[config.mk]
export PLATFORM = ihp-sg13g2
export DESIGN_NAME = mcb_port_arb
export DESIGN_NICKNAME = d
export VERILOG_FILES = /design/src/rtl/mcb_port_arb_pkg.sv /design/src/rtl/mcb_rr_pick.sv /design/src/rtl/mcb_port_arb.sv
export SDC_FILE = /design/constraint.sdc
export NUM_CORES = 1
export LEC_CHECK = 0
export BUFFER_PORTS_ARGS = -buffer_cell sg13g2_buf_2
export CORE_ASPECT_RATIO = 0.5
export CORE_MARGIN = 22
export CORE_UTILIZATION = 42
export CTS_BUF_LIST = sg13g2_buf_8
export DETAILED_ROUTE_END_ITERATION = 16
export MAX_ROUTING_LAYER = Metal4
export PLACE_DENSITY = 0.95
export SLEW_MARGIN = 15
export SYNTH_ARGS = -nofsm -noshare
export SYNTH_HDL_FRONTEND = slang
export SYNTH_SLANG_ARGS = --single-unit
export TNS_END_PERCENT = 1
[constraint.sdc]
create_clock -name clk -period 1.2 [get_ports clk]
set_input_delay 0.12 -clock clk [delete_from_list [all_inputs] [get_ports clk]]
set_output_delay 0.12 -clock clk [all_outputs]
set_load 0.05 [all_outputs]
[src/rtl/mcb_port_arb_pkg.sv]
// Shared definitions for the MCB port arbiter: widths, MCB instruction codes, FSM states.
// Latency: n/a (types, constants and a helper function only).
// Backpressure: n/a.
package mcb_port_arb_pkg;

   localparam int DATA_W = 64;
   localparam int MASK_W = 8;
   localparam int BL_W   = 6;
   localparam int ADDR_W = 30;
   localparam int CNT_W  = 7;

   localparam logic [2:0] INSTR_WR = 3'b000;
   localparam logic [2:0] INSTR_RD = 3'b001;

   typedef enum logic [2:0] {
      ST_IDLE    = 3'd0,
      ST_WR_DATA = 3'd1,
      ST_WR_CMD  = 3'd2,
      ST_RD_CMD  = 3'd3,
      ST_RD_DATA = 3'd4,
      ST_DONE    = 3'd5
   } state_t;

   // MCB bursts are 64-bit aligned, so the low three byte-address bits are dropped.
   function automatic logic [ADDR_W-1:0] align_addr(input logic [ADDR_W-1:0] a);
      return a & {{(ADDR_W-3){1'b1}}, 3'b000};
   endfunction

endpackage

[src/rtl/mcb_rr_pick.sv]
// Two-request round-robin picker: the client not served last wins a tie.
// Latency: purely combinational.
// Backpressure: none; valid is simply the OR of the requests.
module mcb_rr_pick (
   input  logic [1:0] req,
   input  logic       last,
   output logic       winner,
   output logic       valid
);

   // Tie goes to the client that was not served last; otherwise the sole requester.
   always_comb begin
      valid  = |req;
      winner = 1'b0;
      if (req == 2'b11) begin
         winner = ~last;
      end else if (req[1]) begin
         winner = 1'b1;
      end
   end

endmodule

[src/rtl/mcb_port_arb.sv]
// Two-client sequencer for one MCB user port; serves one whole burst at a time, round-robin.
// Latency: grant one cycle after req; write = bl+1 data + 1 cmd + 1 done cycle; read = 1 cmd + data + 1 done.
// Backpressure: MCB full/empty holds state and counters; NCLK_TO consecutive stall cycles force DONE and set err_out.
module mcb_port_arb
   import mcb_port_arb_pkg::*;
#(
   parameter int NCLK_TO = 1024
) (
   input  logic              clk,
   input  logic              rst,
   // client 0 (Ethernet receive)
   input  logic              c0_req_in,
   input  logic              c0_we_in,
   input  logic [ADDR_W-1:0] c0_addr_in,
   input  logic [BL_W-1:0]   c0_bl_in,
   output logic              c0_gnt_out,
   input  logic [DATA_W-1:0] c0_wr_data_in,
   input  logic [MASK_W-1:0] c0_wr_mask_in,
   output logic              c0_wr_next_out,
   output logic [DATA_W-1:0] c0_rd_data_out,
   output logic              c0_rd_valid_out,
   output logic              c0_done_out,
   // client 1 (framebuffer fetch)
   input  logic              c1_req_in,
   input  logic              c1_we_in,
   input  logic [ADDR_W-1:0] c1_addr_in,
   input  logic [BL_W-1:0]   c1_bl_in,
   output logic              c1_gnt_out,
   input  logic [DATA_W-1:0] c1_wr_data_in,
   input  logic [MASK_W-1:0] c1_wr_mask_in,
   output logic              c1_wr_next_out,
   output logic [DATA_W-1:0] c1_rd_data_out,
   output logic              c1_rd_valid_out,
   output logic              c1_done_out,
   // MCB command port
   output logic              mcb_cmd_en_out,
   output logic [2:0]        mcb_cmd_instr_out,
   output logic [BL_W-1:0]   mcb_cmd_bl_out,
   output logic [ADDR_W-1:0] mcb_cmd_byte_addr_out,
   input  logic              mcb_cmd_full_in,
   // MCB write port
   output logic              mcb_wr_en_out,
   output logic [MASK_W-1:0] mcb_wr_mask_out,
   output logic [DATA_W-1:0] mcb_wr_data_out,
   input  logic              mcb_wr_full_in,
   input  logic              mcb_wr_error_in,
   input  logic              mcb_wr_underrun_in,
   // MCB read port
   output logic              mcb_rd_en_out,
   input  logic [DATA_W-1:0] mcb_rd_data_in,
   input  logic              mcb_rd_empty_in,
   input  logic              mcb_rd_error_in,
   input  logic              mcb_rd_overflow_in,
   output logic              err_out
);

   localparam int SW = $clog2(NCLK_TO + 1);

   state_t            state, state_nxt;
   logic              sel;        // granted client
   logic              last;       // client served most recently
   logic [ADDR_W-1:0] addr_q;
   logic [BL_W-1:0]   bl_q;
   logic [CNT_W-1:0]  wcnt;
   logic [SW-1:0]     stall_cnt;
   logic              err;
   logic              pick_winner, pick_valid;
   logic              accept, stalled, timeout, last_word;

   mcb_rr_pick u_pick (
      .req    ({c1_req_in, c0_req_in}),
      .last   (last),
      .winner (pick_winner),
      .valid  (pick_valid)
   );

   assign last_word = (wcnt == {1'b0, bl_q});

   // State register.
   always_ff @(posedge clk) begin
      if (rst) begin
         state <= ST_IDLE;
      end else begin
         state <= state_nxt;
      end
   end

   // Next state and MCB-side strobes; each data/cmd state stalls on its own full/empty flag.
   always_comb begin
      state_nxt             = state;
      accept                = 1'b0;
      stalled               = 1'b0;
      timeout               = 1'b0;
      mcb_cmd_en_out        = 1'b0;
      mcb_cmd_instr_out     = 3'b000;
      mcb_cmd_bl_out        = '0;
      mcb_cmd_byte_addr_out = '0;
      mcb_wr_en_out         = 1'b0;
      mcb_wr_mask_out       = '0;
      mcb_wr_data_out       = '0;
      mcb_rd_en_out         = 1'b0;
      case (state)
         ST_IDLE: begin
            if (pick_valid) begin
               state_nxt = (pick_winner ? c1_we_in : c0_we_in) ? ST_WR_DATA : ST_RD_CMD;
            end
         end
         ST_WR_DATA: begin
            accept          = !mcb_wr_full_in;
            stalled         = mcb_wr_full_in;
            mcb_wr_en_out   = accept;
            mcb_wr_data_out = sel ? c1_wr_data_in : c0_wr_data_in;
            mcb_wr_mask_out = sel ? c1_wr_mask_in : c0_wr_mask_in;
            if (accept && last_word) state_nxt = ST_WR_CMD;
         end
         ST_WR_CMD, ST_RD_CMD: begin
            stalled               = mcb_cmd_full_in;
            mcb_cmd_en_out        = !mcb_cmd_full_in;
            mcb_cmd_instr_out     = (state == ST_WR_CMD) ? INSTR_WR : INSTR_RD;
            mcb_cmd_bl_out        = bl_q;
            mcb_cmd_byte_addr_out = addr_q;
            if (!mcb_cmd_full_in) state_nxt = (state == ST_WR_CMD) ? ST_DONE : ST_RD_DATA;
         end
         ST_RD_DATA: begin
            accept        = !mcb_rd_empty_in;
            stalled       = mcb_rd_empty_in;
            mcb_rd_en_out = accept;
            if (accept && last_word) state_nxt = ST_DONE;
         end
         ST_DONE: begin
            state_nxt = ST_IDLE;
         end
         default: begin
            state_nxt = ST_IDLE;
         end
      endcase
      timeout = stalled && (stall_cnt == SW'(NCLK_TO - 1));
      if (timeout) state_nxt = ST_DONE;
   end

   // Transaction context, word/stall counters, fairness pointer and sticky error.
   always_ff @(posedge clk) begin
      if (rst) begin
         sel       <= 1'b0;
         last      <= 1'b1;
         addr_q    <= '0;
         bl_q      <= '0;
         wcnt      <= '0;
         stall_cnt <= '0;
         err       <= 1'b0;
      end else begin
         if (state == ST_IDLE && pick_valid) begin
            sel    <= pick_winner;
            addr_q <= align_addr(pick_winner ? c1_addr_in : c0_addr_in);
            bl_q   <= pick_winner ? c1_bl_in : c0_bl_in;
         end
         if (state != state_nxt) begin
            wcnt <= '0;
         end else if (accept) begin
            wcnt <= wcnt + 1'b1;
         end
         if (stalled && !timeout) begin
            stall_cnt <= stall_cnt + 1'b1;
         end else begin
            stall_cnt <= '0;
         end
         if (state == ST_DONE) last <= sel;
         err <= err | mcb_wr_error_in | mcb_wr_underrun_in | mcb_rd_error_in
                    | mcb_rd_overflow_in | timeout;
      end
   end

   assign err_out = err;

   // Client-side views: everything is zero for the client that does not hold the grant.
   assign c0_gnt_out      = (state != ST_IDLE) && !sel;
   assign c1_gnt_out      = (state != ST_IDLE) && sel;
   assign c0_wr_next_out  = mcb_wr_en_out && !sel;
   assign c1_wr_next_out  = mcb_wr_en_out && sel;
   assign c0_rd_valid_out = mcb_rd_en_out && !sel;
   assign c1_rd_valid_out = mcb_rd_en_out && sel;
   assign c0_rd_data_out  = c0_rd_valid_out ? mcb_rd_data_in : '0;
   assign c1_rd_data_out  = c1_rd_valid_out ? mcb_rd_data_in : '0;
   assign c0_done_out     = (state == ST_DONE) && !sel;
   assign c1_done_out     = (state == ST_DONE) && sel;

endmodule

==> results of run 1 <==
==> state kept, by name, summed over array words and instances (netlist names) <==
name       count
bl_q           6
state          3
err_out        1
sel            1
wcnt           7
addr_q        27
last           1
stall_cnt     11
==> worst reg2reg max path, delay by kind of cell (launching register included) <==
family / cells / stage delay (ps)
buffers and inverters: 2 / 240
muxes: 1 / 220
and+or+nand+nor: 3 / 430
xor gates and xnor gates: 1 / 170
DFF: 1 / 190
==> logic make-up (layout without fill, tap and decap cells) <==
kind of cell	count (synthesis)	in the layout	synth area share [%]
XOR/XNOR	21	21	3.14
AND/OR/NAND/NOR	494	494	43.7
buffers and inverters	80	718	9.20
AO/OA/AOI/OAI	91	91	8.68
flip-flops	57	57	28.7
other	2	62	0.149
multiplexers	34	34	6.35
==> Yosys cell counts (all sizes together) (2+ instances only) <==
master	n	area share, %
nand4	4	0.45
nand2	8	0.60
xor2	12	1.8
and3	2	0.26
nand3b	3	0.39
mux2	34	6.3
nand2b	8	0.75
inv	7	0.39
buf	73	8.8
and2	167	16
nand3	7	0.65
dfrbpq	57	29
xnor2	9	1.3
a21oi	84	7.8
nor2b	79	7.4
nor3	46	4.5
a21o	4	0.52
a22oi	2	0.22
nor2	162	12
nor4	6	0.78
==> per-stage QoR <==
step                cell area [um2]  cells  worst slack (ps)  TNS [ps]
floorplan                     10400    839              -194    -25820
global placement              15700   1441             -53.8     -1890
detailed placement            15700   1444              -245     -6580
CTS                           19500   1473              -203    -26910
global route                  20100   1477              -341    -59380
finish                        20100   1477              -309    -48020
==> how the worst max path moves through the flow <==
stage / startpoint / end / slack [ps]
floorplan: state[2]$_SDFF_PP0_ / c1_rd_data_out[10] / -190
global placement: mcb_rd_empty_in / c0_rd_data_out[50] / -50
detailed placement: mcb_rd_empty_in / c0_rd_data_out[48] / -250
CTS: state[2]$_SDFF_PP0_ / c0_rd_data_out[32] / -200
global route: state[2]$_SDFF_PP0_ / c1_rd_data_out[4] / -340
finish: state[2]$_SDFF_PP0_ / c1_rd_data_out[4] / -310
==> cell type report <==
cell class	count	area share, %
clock buffers	17	2.00
flip-flops and latches	57	14.0
tie cells	62	2.24
repair buffers	687	48.9
inverters	7	0.199
clock inverters	7	0.190
multi-input cells	640	32.5
==> repair_timing <==
action                                  CTS  global route
pin swaps                                47            20
setup buffers                             5             4
endpoints found under the setup margin  254           293
gates resized for setup                 491           108
==> power groups by stage <==
stage / combinational, uW / clock (uW) / sequential (uW)
detailed placement: 2840 / 0 / 2970
floorplan: 1760 / 0 / 2930
global route: 3910 / 1760 / 3000
CTS: 3290 / 1640 / 2960
finish: 3790 / 1700 / 2990
global placement: 2750 / 0 / 2960
==> layer usage <==
metal | track usage [%] | vias up | share of wire, %
Metal1 | - | 3863 | -
Metal2 | 52.8 | 4877 | 47
Metal3 | 23.9 | 1231 | 35
Metal4 | 5.60 | 0 | 18
Metal5 | - | - | 0
==> reports/results.tsv, run 1 <==
stage	metric	value	unit
routing	wl_metal4	11700	um
yosys	ys_types	31	
cts	clockBufferDepth	2	
setup_path	cp_common_cell	buf_8	
power	sw_frac_of_total	35.2	%
yosys	synth_warnings	1	
status	outcome	finished with violations	
grt	grt_pass1_wl	83000	um
cells_and_area	layout_commonest_cell	buf_2	
sta	skew	3.41	ps
cts	cts_made_buffers	17	
sta	whs	148	ps
cells_and_area	drive_gt1_share	57.6	%
floorplanning	core_area	22800	um2
floorplanning	ioPinCount	544	
routing	routedWlPerCell	45.0	um
run	cap_violations	0	
floorplanning	die_area	39300	um2
cells_and_area	syn_to_final_growth	107	%
cells_and_area	layout_common_cells	339 x buf_2, 234 x buf_8, 128 x and2_2, 125 x nor2_1, 80 x a21oi_1	
yosys	syn_area_per_cell	12.5	um2
yosys	synth_ff_type	dfrbpq_1	
routing	vias	9971	
power	pwr-share-clk	20.0	%
cts	postCtsHoldBufs	0	
yosys	ys_seq_elements	57	
setup_path	r2r_slack	-170	ps
setup_path	cp-end-kind	output pin	
floorplanning	die_h	152	um
setup_path	cp_slowest_stage_delay	200	ps
setup_path	crit_family	buffers and inverters	
cts	clkTransAtPathRegs	30	ps
cells_and_area	utilization	88.3	%
setup_path	cpMaxStageDelayCell	dfrbpq_2	
yosys	synth_area	9720	um2
routing	drt-total-wl	66500	um
placement	dp_hpwl	42500	um
sta	slew_viol_final	0	
cells_and_area	fin_nets	1765	
cts	cts_sinks	57	
routing	via_per_inst	6.75	
setup_path	critPathMaxFanout	8	
sta	finalWorstSetupSlack	-309	ps
min_path	worstHoldPathCells	2	
placement	place_congestion	0.722	
setup_path	worstSetupPathDepth	9	
grt	overflow	0	
status	violations	fanout limit, setup timing	
grt	grt_pass1_vias	8685	
setup_path	ff2ff_path_depth	7	
setup_path	crit_arrival	1390	ps
sta	fanout_violations	1	
min_path	hold-path-endpoint	err_out$_SDFF_PP0_	
cells_and_area	n_antenna_cell	0	
sta	rsz0062_at_grt	true	
routing	dr_wl_metal3	23300	um
floorplanning	die_w	259	um
sta	finalCriticalPeriod	1510	ps
setup_path	reg2reg_from	state[2]$_SDFF_PP0_	
sta	finalCritPeriodShare	126	%
cells_and_area	seqCellArea	2810	um2
floorplanning	fp-row-count	28	
grt	antenna_found_initial	0	
placement	portBuffers	532	
power	p_per_area	422	nW/um2
cells_and_area	fill_cells	567	
routing	drt-pass1-iter-count	5	
setup_path	worstSetupPathType	reg -> out	
routing	drtIter0Drc	1252	
power	combinationalPowerShare	44.7	%
sta	hold_viol	0	
setup_path	required	1080	ps
cts	cts_tree	done	
setup_path	cp.buffers_inverters	5	
routing	wirelength_metal2	31500	um
power	power_leakage	0.501	uW
grt	grt_max_degree	17	
routing	antenna_left	0	
setup_path	worstSetupStartpointType	register	
min_path	hp-start	rst	
sta	fmax	0.663	GHz
power	power_frac_seq	35.3	%
cells_and_area	multi_input_area	6530	um2
setup_path	crit_chain	nand2b_2 > nor3_2 > buf_2 > and2_1 > buf_8 > buf_8 > buf_1 > and2_2 > buf_8	
cts	cts_root_buf	buf_8	
min_path	worstHoldPathType	in -> reg	
sta	finalSetupViolCount	288	
cts	clk_latency	230	ps
power	p_sw	2980	uW
floorplanning	tap_cells	0	
floorplanning	start_util	42.7	%
grt	grt_use_total	27.1	%
yosys	synth_cells	779	
setup_path	r2r-end	wcnt[3]$_SDFFE_PP0P_	
sta	tightest_slew	249	ps
routing	drc_errors	0	
power	vdd_drop_max	26.8	mV
power	p_int	5500	uW
cts	cts_htree_levels	4	
sta	max-slew-margin-rel	90.1	%
power	total_power	8480	uW
yosys	seq_area_frac_synth	28.7	%
Note: power is estimated with default switching activity, not from simulation.
==> run 2: changes to the inputs <==
==> constraint.sdc (replaced) <==
create_clock -name clk -period 1.2 [get_ports clk]
set_input_delay 0.12 -clock clk [delete_from_list [all_inputs] [get_ports clk]]
set_output_delay 0.12 -clock clk [all_outputs]
set_load 0.01 [all_outputs]
==> reports/results.tsv, run 2 (same netlist as run 1, synthesis figures left out) <==
stage	metric	value	unit	change
cts	cts_root_buf	buf_8		unchanged
cells_and_area	layout_common_cells	553 x buf_2, 163 x and2_1, 127 x nor2_1, 81 x a21oi_1, 73 x nor2b_1		was 339 x buf_2, 234 x buf_8, 128 x and2_2, 125 x nor2_1, 80 x a21oi_1
sta	finalSetupViolCount	243		was 288
setup_path	crit_chain	nand2b_1 > nor3_2 > and2_2 > buf_8 > buf_2 > and2_1 > buf_8		was nand2b_2 > nor3_2 > buf_2 > and2_1 > buf_8 > buf_8 > buf_1 > and2_2 > buf_8
min_path	worstHoldPathType	in -> reg		unchanged
floorplanning	fp-row-count	28		unchanged
setup_path	cpMaxStageDelayCell	and2_2		was dfrbpq_2
setup_path	worstSetupPathType	reg -> out		unchanged
cts	postCtsHoldBufs	0		unchanged
sta	finalCritPeriodShare	118	%	was 126%
cells_and_area	syn_to_final_growth	74.3	%	was 107%
placement	dp.cells	1427		was 1444
placement	dp_hpwl	44600	um	was 42500 um
routing	routedWlPerCell	36.9	um	was 45.0 um
sta	fanout_violations	1		unchanged
floorplanning	core_area	22800	um2	unchanged
sta	rsz0062_at_grt	true		unchanged
grt	antenna_found_initial	0		unchanged
placement	portBuffers	532		unchanged
setup_path	cp_slowest_stage_delay	220	ps	was 200 ps
routing	vias	8710		was 9971
cells_and_area	layout_commonest_cell	buf_2		unchanged
setup_path	required	1080	ps	about the same
setup_path	r2r_slack	-140	ps	was -170 ps
status	violations	fanout limit, setup timing		unchanged
setup_path	crit_family	simple AND/OR/NAND/NOR gates		was buffers and inverters
floorplanning	die_w	259	um	unchanged
cells_and_area	regMostFlops	addr_q		unchanged
cells_and_area	fin_nets	1753		was 1765
cts	cts_made_buffers	17		unchanged
sta	max-slew-margin-rel	88.6	%	was 90.1%
sta	hold_viol	0		unchanged
setup_path	critPathMaxFanout	6		was 8
cts	cts_tree	done		unchanged
cells_and_area	n_antenna_cell	0		unchanged
cts	cts_sinks	57		unchanged
setup_path	crit_arrival	1290	ps	was 1390 ps
cells_and_area	drive_gt1_share	48.1	%	was 57.6%
sta	skew	9.82	ps	was 3.41 ps
routing	antenna_left	0		unchanged
routing	drtIter0Drc	723		was 1252
cells_and_area	layout.cells.non_filler	1465		was 1477
sta	whs	130	ps	was 148 ps
routing	drc_errors	0		unchanged
setup_path	cp-end-kind	output pin		unchanged
status	outcome	finished with violations		unchanged
grt	grt_pass1_vias	7838		was 8685
grt	grt_pass1_wl	70500	um	was 83000 um
floorplanning	die_area	39300	um2	unchanged
power	vdd_drop_max	8.47	mV	was 26.8 mV
cts	clockBufferDepth	2		unchanged
setup_path	cp_common_cell	buf_8		unchanged
routing	drt-pass1-iter-count	4		was 5
sta	slew_viol_final	0		unchanged
grt	overflow	0		unchanged
placement	place_congestion	0.831		was 0.722
sta	fmax	0.709	GHz	was 0.663 GHz
routing	drt-total-wl	54000	um	was 66500 um
floorplanning	start_util	42.7	%	unchanged
cts	cts_htree_levels	4		unchanged
sta	finalCriticalPeriod	1410	ps	was 1510 ps
cells_and_area	largest_register_ffs	27		unchanged
power	p_per_area	434	nW/um2	was 422 nW/um2
floorplanning	die_h	152	um	unchanged
cells_and_area	top_regs	addr_q x27, stall_cnt x11, wcnt x7		unchanged
setup_path	worstSetupStartpointType	register		unchanged
floorplanning	tap_cells	0		unchanged
grt	grt_use_total	23.0	%	was 27.1%
routing	via_per_inst	5.95		was 6.75
power	power_leakage	0.538	uW	was 0.501 uW
sta	finalWorstSetupSlack	-210	ps	was -309 ps
sta	tightest_slew	285	ps	was 249 ps
grt	grt_max_degree	17		unchanged
setup_path	cp.buffers_inverters	3		was 5
cts	clk_latency	230	ps	about the same
floorplanning	ioPinCount	544		unchanged
sta	fin_tns_setup	-27380	ps	was -48020 ps
run	cap_violations	0		unchanged
placement	dpl_worst_slack	-108	ps	was -245 ps
cts	clkTransAtPathRegs	30	ps	about the same
==> run 2: cell types whose count changed in the layout (fill, tap and decap cells not counted), moves of 51 or more <==
cell / delta
buf_2: +214
buf_8: -165
and2_1: +124
and2_2: -124
buf_4: -51
==> run 2: layout make-up <==
cell class              instances  area, um2
clock buffers                  17        401
clock inverters                 7       38.1
fillers                       994       5820
inverters                       7       39.9
multi-input cells             640       6230
flip-flops and latches         57       2800
tie cells                      62        450
repair buffers                675       6980
==> run 2: metal layers <==
metal | vias up | global-route usage (%) | wire length [um]
Metal2 | 4171 | 44.5 | 28200
Metal5 | - | - | 0
Metal1 | 3845 | - | -
Metal3 | 694 | 22.3 | 20100
Metal4 | 0 | 2.33 | 5700
==> run 2: path summary, 6_finish.rpt <==
path / start / to / cells after the start
max: state[2]$_SDFF_PP0_ / c1_rd_data_out[34] / 7
min: rst / addr_q[3]$_SDFFE_PP0P_ / 2
max reg2reg: state[2]$_SDFF_PP0_ / wcnt[2]$_SDFFE_PP0P_ / 11
min reg2reg: addr_q[12]$_SDFFE_PP0P_ / addr_q[12]$_SDFFE_PP0P_ / 2
==> run 2: what timing repair did <==
| item | 4_1_cts | 5_1_grt |
|---|---|---|
| setup endpoints to repair | 260 | 270 |
| resized for setup | 75 | 100 |
| setup buffers | 12 | 3 |
| pin swaps | 31 | 22 |
==> run 2: power breakdown <==
part           switching (uW)  internal (uW)
clock network             612           1050
logic                    1390           1340
registers                 103           2860
total                    2110           5240
==> run 2: worst reg2reg max path: cells and delay by family (launching register included) <==
kind          cells  stage delay [ps]
simple gates      3              290
flops             1              190
buf+inv           6              410
mux               1              190
xor+xnor          1              130
==> run 2: metrics by stage <==
step | total power (uW) | utilization [%] | instance area [um2]
after global placement | 5110 | 67.4 | 15300
after global routing | 7580 | 74.4 | 16900
after CTS | 6940 | 71.6 | 16300
final | 7350 | 74.4 | 16900
after floorplan | 4070 | - | 10200
after detailed placement | 5210 | 67.4 | 15300
==> run 3: changes to the inputs <==
--- a/config.mk
+++ b/config.mk
@@ -8,11 +8,11 @@
 export BUFFER_PORTS_ARGS = -buffer_cell sg13g2_buf_2
 export CORE_ASPECT_RATIO = 0.5
 export CORE_MARGIN = 22
-export CORE_UTILIZATION = 42
+export CORE_UTILIZATION = 38
 export CTS_BUF_LIST = sg13g2_buf_8
 export DETAILED_ROUTE_END_ITERATION = 16
 export MAX_ROUTING_LAYER = Metal4
-export PLACE_DENSITY = 0.95
+export PLACE_DENSITY = 0.93
 export SLEW_MARGIN = 15
 export SYNTH_ARGS = -nofsm -noshare
 export SYNTH_HDL_FRONTEND = slang
==> constraint.sdc (replaced) <==
create_clock -name clk -period 1.18 [get_ports clk]
set_input_delay 0.118 -clock clk [delete_from_list [all_inputs] [get_ports clk]]
set_output_delay 0.118 -clock clk [all_outputs]
set_load 0.01 [all_outputs]
==> reports/results.tsv, run 3 (same netlist as run 1, synthesis figures left out) <==
stage	metric	value	unit	change
cts	cts_htree_levels	4		unchanged
cells_and_area	layout_commonest_cell	buf_2		unchanged
sta	finalCriticalPeriod	1400	ps	
cells_and_area	regMostFlops	addr_q		unchanged
routing	via_per_inst	5.62		was 5.95
cts	cts_tree	done		unchanged
floorplanning	start_util	39.3	%	was 42.7%
routing	vias	8229		was 8710
sta	max-slew-margin-rel	91.7	%	was 88.6%
grt	grt_max_degree	17		unchanged
cells_and_area	top_regs	addr_q x27, stall_cnt x11, wcnt x7		unchanged
floorplanning	core_area	24700	um2	was 22800 um2
cts	cts_root_buf	buf_8		unchanged
sta	finalSetupViolCount	206		was 243
floorplanning	ioPinCount	544		unchanged
routing	drt-total-wl	48700	um	was 54000 um
power	vdd_drop_max	11.1	mV	was 8.47 mV
setup_path	critPathMaxFanout	8		was 6
placement	dpl_worst_slack	-263	ps	was -108 ps
setup_path	cp_slowest_stage_delay	200	ps	was 220 ps
sta	slew_viol_final	0		unchanged
grt	antenna_found_initial	0		unchanged
power	power_leakage	0.669	uW	was 0.538 uW
sta	finalWorstSetupSlack	-223	ps	was -210 ps
routing	antenna_left	0		unchanged
setup_path	crit_family	simple AND/OR/NAND/NOR gates		unchanged
setup_path	cp-end-kind	output pin		unchanged
grt	overflow	0		unchanged
setup_path	worstSetupStartpointType	register		unchanged
cts	cts_made_buffers	17		unchanged
routing	drc_errors	0		unchanged
grt	grt_pass1_wl	65000	um	was 70500 um
routing	drtIter0Drc	603		was 723
cts	clk_latency	220	ps	was 230 ps
placement	portBuffers	532		unchanged
cells_and_area	n_antenna_cell	0		unchanged
floorplanning	tap_cells	0		unchanged
cells_and_area	syn_to_final_growth	69.8	%	was 74.3%
placement	dp.cells	1432		was 1427
setup_path	cp.buffers_inverters	4		was 3
cells_and_area	layout.cells.non_filler	1465		unchanged
grt	grt_use_total	19.5	%	was 23.0%
grt	grt_pass1_vias	7678		was 7838
cts	clkTransAtPathRegs	30	ps	about the same
cells_and_area	largest_register_ffs	27		unchanged
sta	fmax	0.713	GHz	
routing	routedWlPerCell	33.2	um	was 36.9 um
setup_path	required	1060	ps	was 1080 ps
floorplanning	die_area	42400	um2	was 39300 um2
cells_and_area	drive_gt1_share	45.0	%	was 48.1%
sta	fanout_violations	1		unchanged
min_path	worstHoldPathType	in -> reg		unchanged
cts	cts_sinks	57		unchanged
status	outcome	finished with violations		unchanged
sta	finalCritPeriodShare	119	%	
cts	clockBufferDepth	2		unchanged
sta	hold_viol	0		unchanged
cells_and_area	fin_nets	1753		unchanged
setup_path	cpMaxStageDelayCell	nor2b_2		was and2_2
status	violations	fanout limit, setup timing		unchanged
sta	skew	6.38	ps	was 9.82 ps
power	p_per_area	438	nW/um2	was 434 nW/um2
cells_and_area	layout_common_cells	563 x buf_2, 166 x and2_1, 157 x nor2_1, 82 x a21oi_1, 73 x nor2b_1		was 553 x buf_2, 163 x and2_1, 127 x nor2_1, 81 x a21oi_1, 73 x nor2b_1
run	cap_violations	0		unchanged
sta	fin_tns_setup	-19850	ps	was -27380 ps
setup_path	cp_common_cell	buf_2		was buf_8
setup_path	worstSetupPathType	reg -> out		unchanged
setup_path	crit_chain	nand2b_1 > nor3_2 > nor2b_2 > buf_2 > buf_8 > buf_16 > and2_1 > buf_2		was nand2b_1 > nor3_2 > and2_2 > buf_8 > buf_2 > and2_1 > buf_8
floorplanning	fp-row-count	29		was 28
power	total_power	7230	uW	was 7350 uW
placement	dp_hpwl	41700	um	was 44600 um
sta	tightest_slew	207	ps	was 285 ps
placement	place_congestion	0.787		was 0.831
floorplanning	die_h	157	um	was 152 um
sta	rsz0062_at_grt	true		unchanged
floorplanning	die_w	270	um	was 259 um
routing	drt-pass1-iter-count	4		unchanged
setup_path	crit_arrival	1290	ps	about the same
cells_and_area	fill_cells	1222		was 994
==> run 3: changes by cell type in the layout (fill, tap and decap cells not counted), moves of 3 or more <==
cell    before  now
and2_1     163  166
and2_2       4    1
buf_1       51   62
buf_2      553  563
buf_8       69   46
nor2_1     127  157
nor2_2      35    5
==> run 3: layer usage <==
metal | track usage [%] | routed length (um)
Metal2 | 40.8 | 28000
Metal3 | 17.2 | 16500
Metal4 | 1.28 | 4220
Metal5 | - | 0
==> run 3: final cells by class <==
| cell class | count | area [um2] | area share (%) |
|---|---|---|---|
| Timing Repair Buffer | 675 | 6670 | 40.4 |
| Multi-Input combinational cell | 640 | 6110 | 37.0 |
| Sequential cell | 57 | 2800 | 17.0 |
| Tie cell | 62 | 450 | 2.73 |
| Clock buffer | 17 | 401 | 2.43 |
| Inverter | 7 | 39.9 | 0.242 |
| Clock inverter | 7 | 38.1 | 0.231 |
==> run 3: worst reg2reg max path, stage delays in order (launching register included) <==
cell and delay, ps:
dfrbpq_1 180, buf_2 130, buf_1 120, nand3b_1 150
a21oi_1 140, o21ai_1 100, buf_2 120, and2_1 80
a21oi_1 70
==> run 3: worst paths after layout <==
check,from,end,slack [ps],cells after the start
max,state[2]$_SDFF_PP0_,c0_rd_data_out[33],-220,8
min,rst,state[0]$_SDFF_PP0_,90,2
max reg2reg,state[2]$_SDFF_PP0_,state[0]$_SDFF_PP0_,-50,8
min reg2reg,stall_cnt[10]$_SDFF_PP0_,stall_cnt[10]$_SDFF_PP0_,300,1
==> run 3: what timing repair did <==
item / 4_1_cts / 5_1_grt
pin swaps: 31 / 10
hold buffers: 0 / 0
gates resized for setup: 48 / 52
setup endpoints to repair: 258 / 275
setup buffers: 10 / 0
cloned: 0 / 0
==> run 3: report_power, final <==
group / total, uW / switching (uW) / internal [uW]
Clock: 1670 / 604 / 1060
Sequential: 3020 / 114 / 2910
Combinational: 2540 / 1300 / 1240
==> run 3: stage by stage <==
step / hold slack, ps / util [%] / area, um2
CTS: 85.6 / 65.7 / 16200
global route: 89.8 / 66.7 / 16500
finish: 93.8 / 66.7 / 16500
detailed placement: 292 / 62.5 / 15500
global placement: 279 / 62.4 / 15400
floorplan: 256 / - / 10200
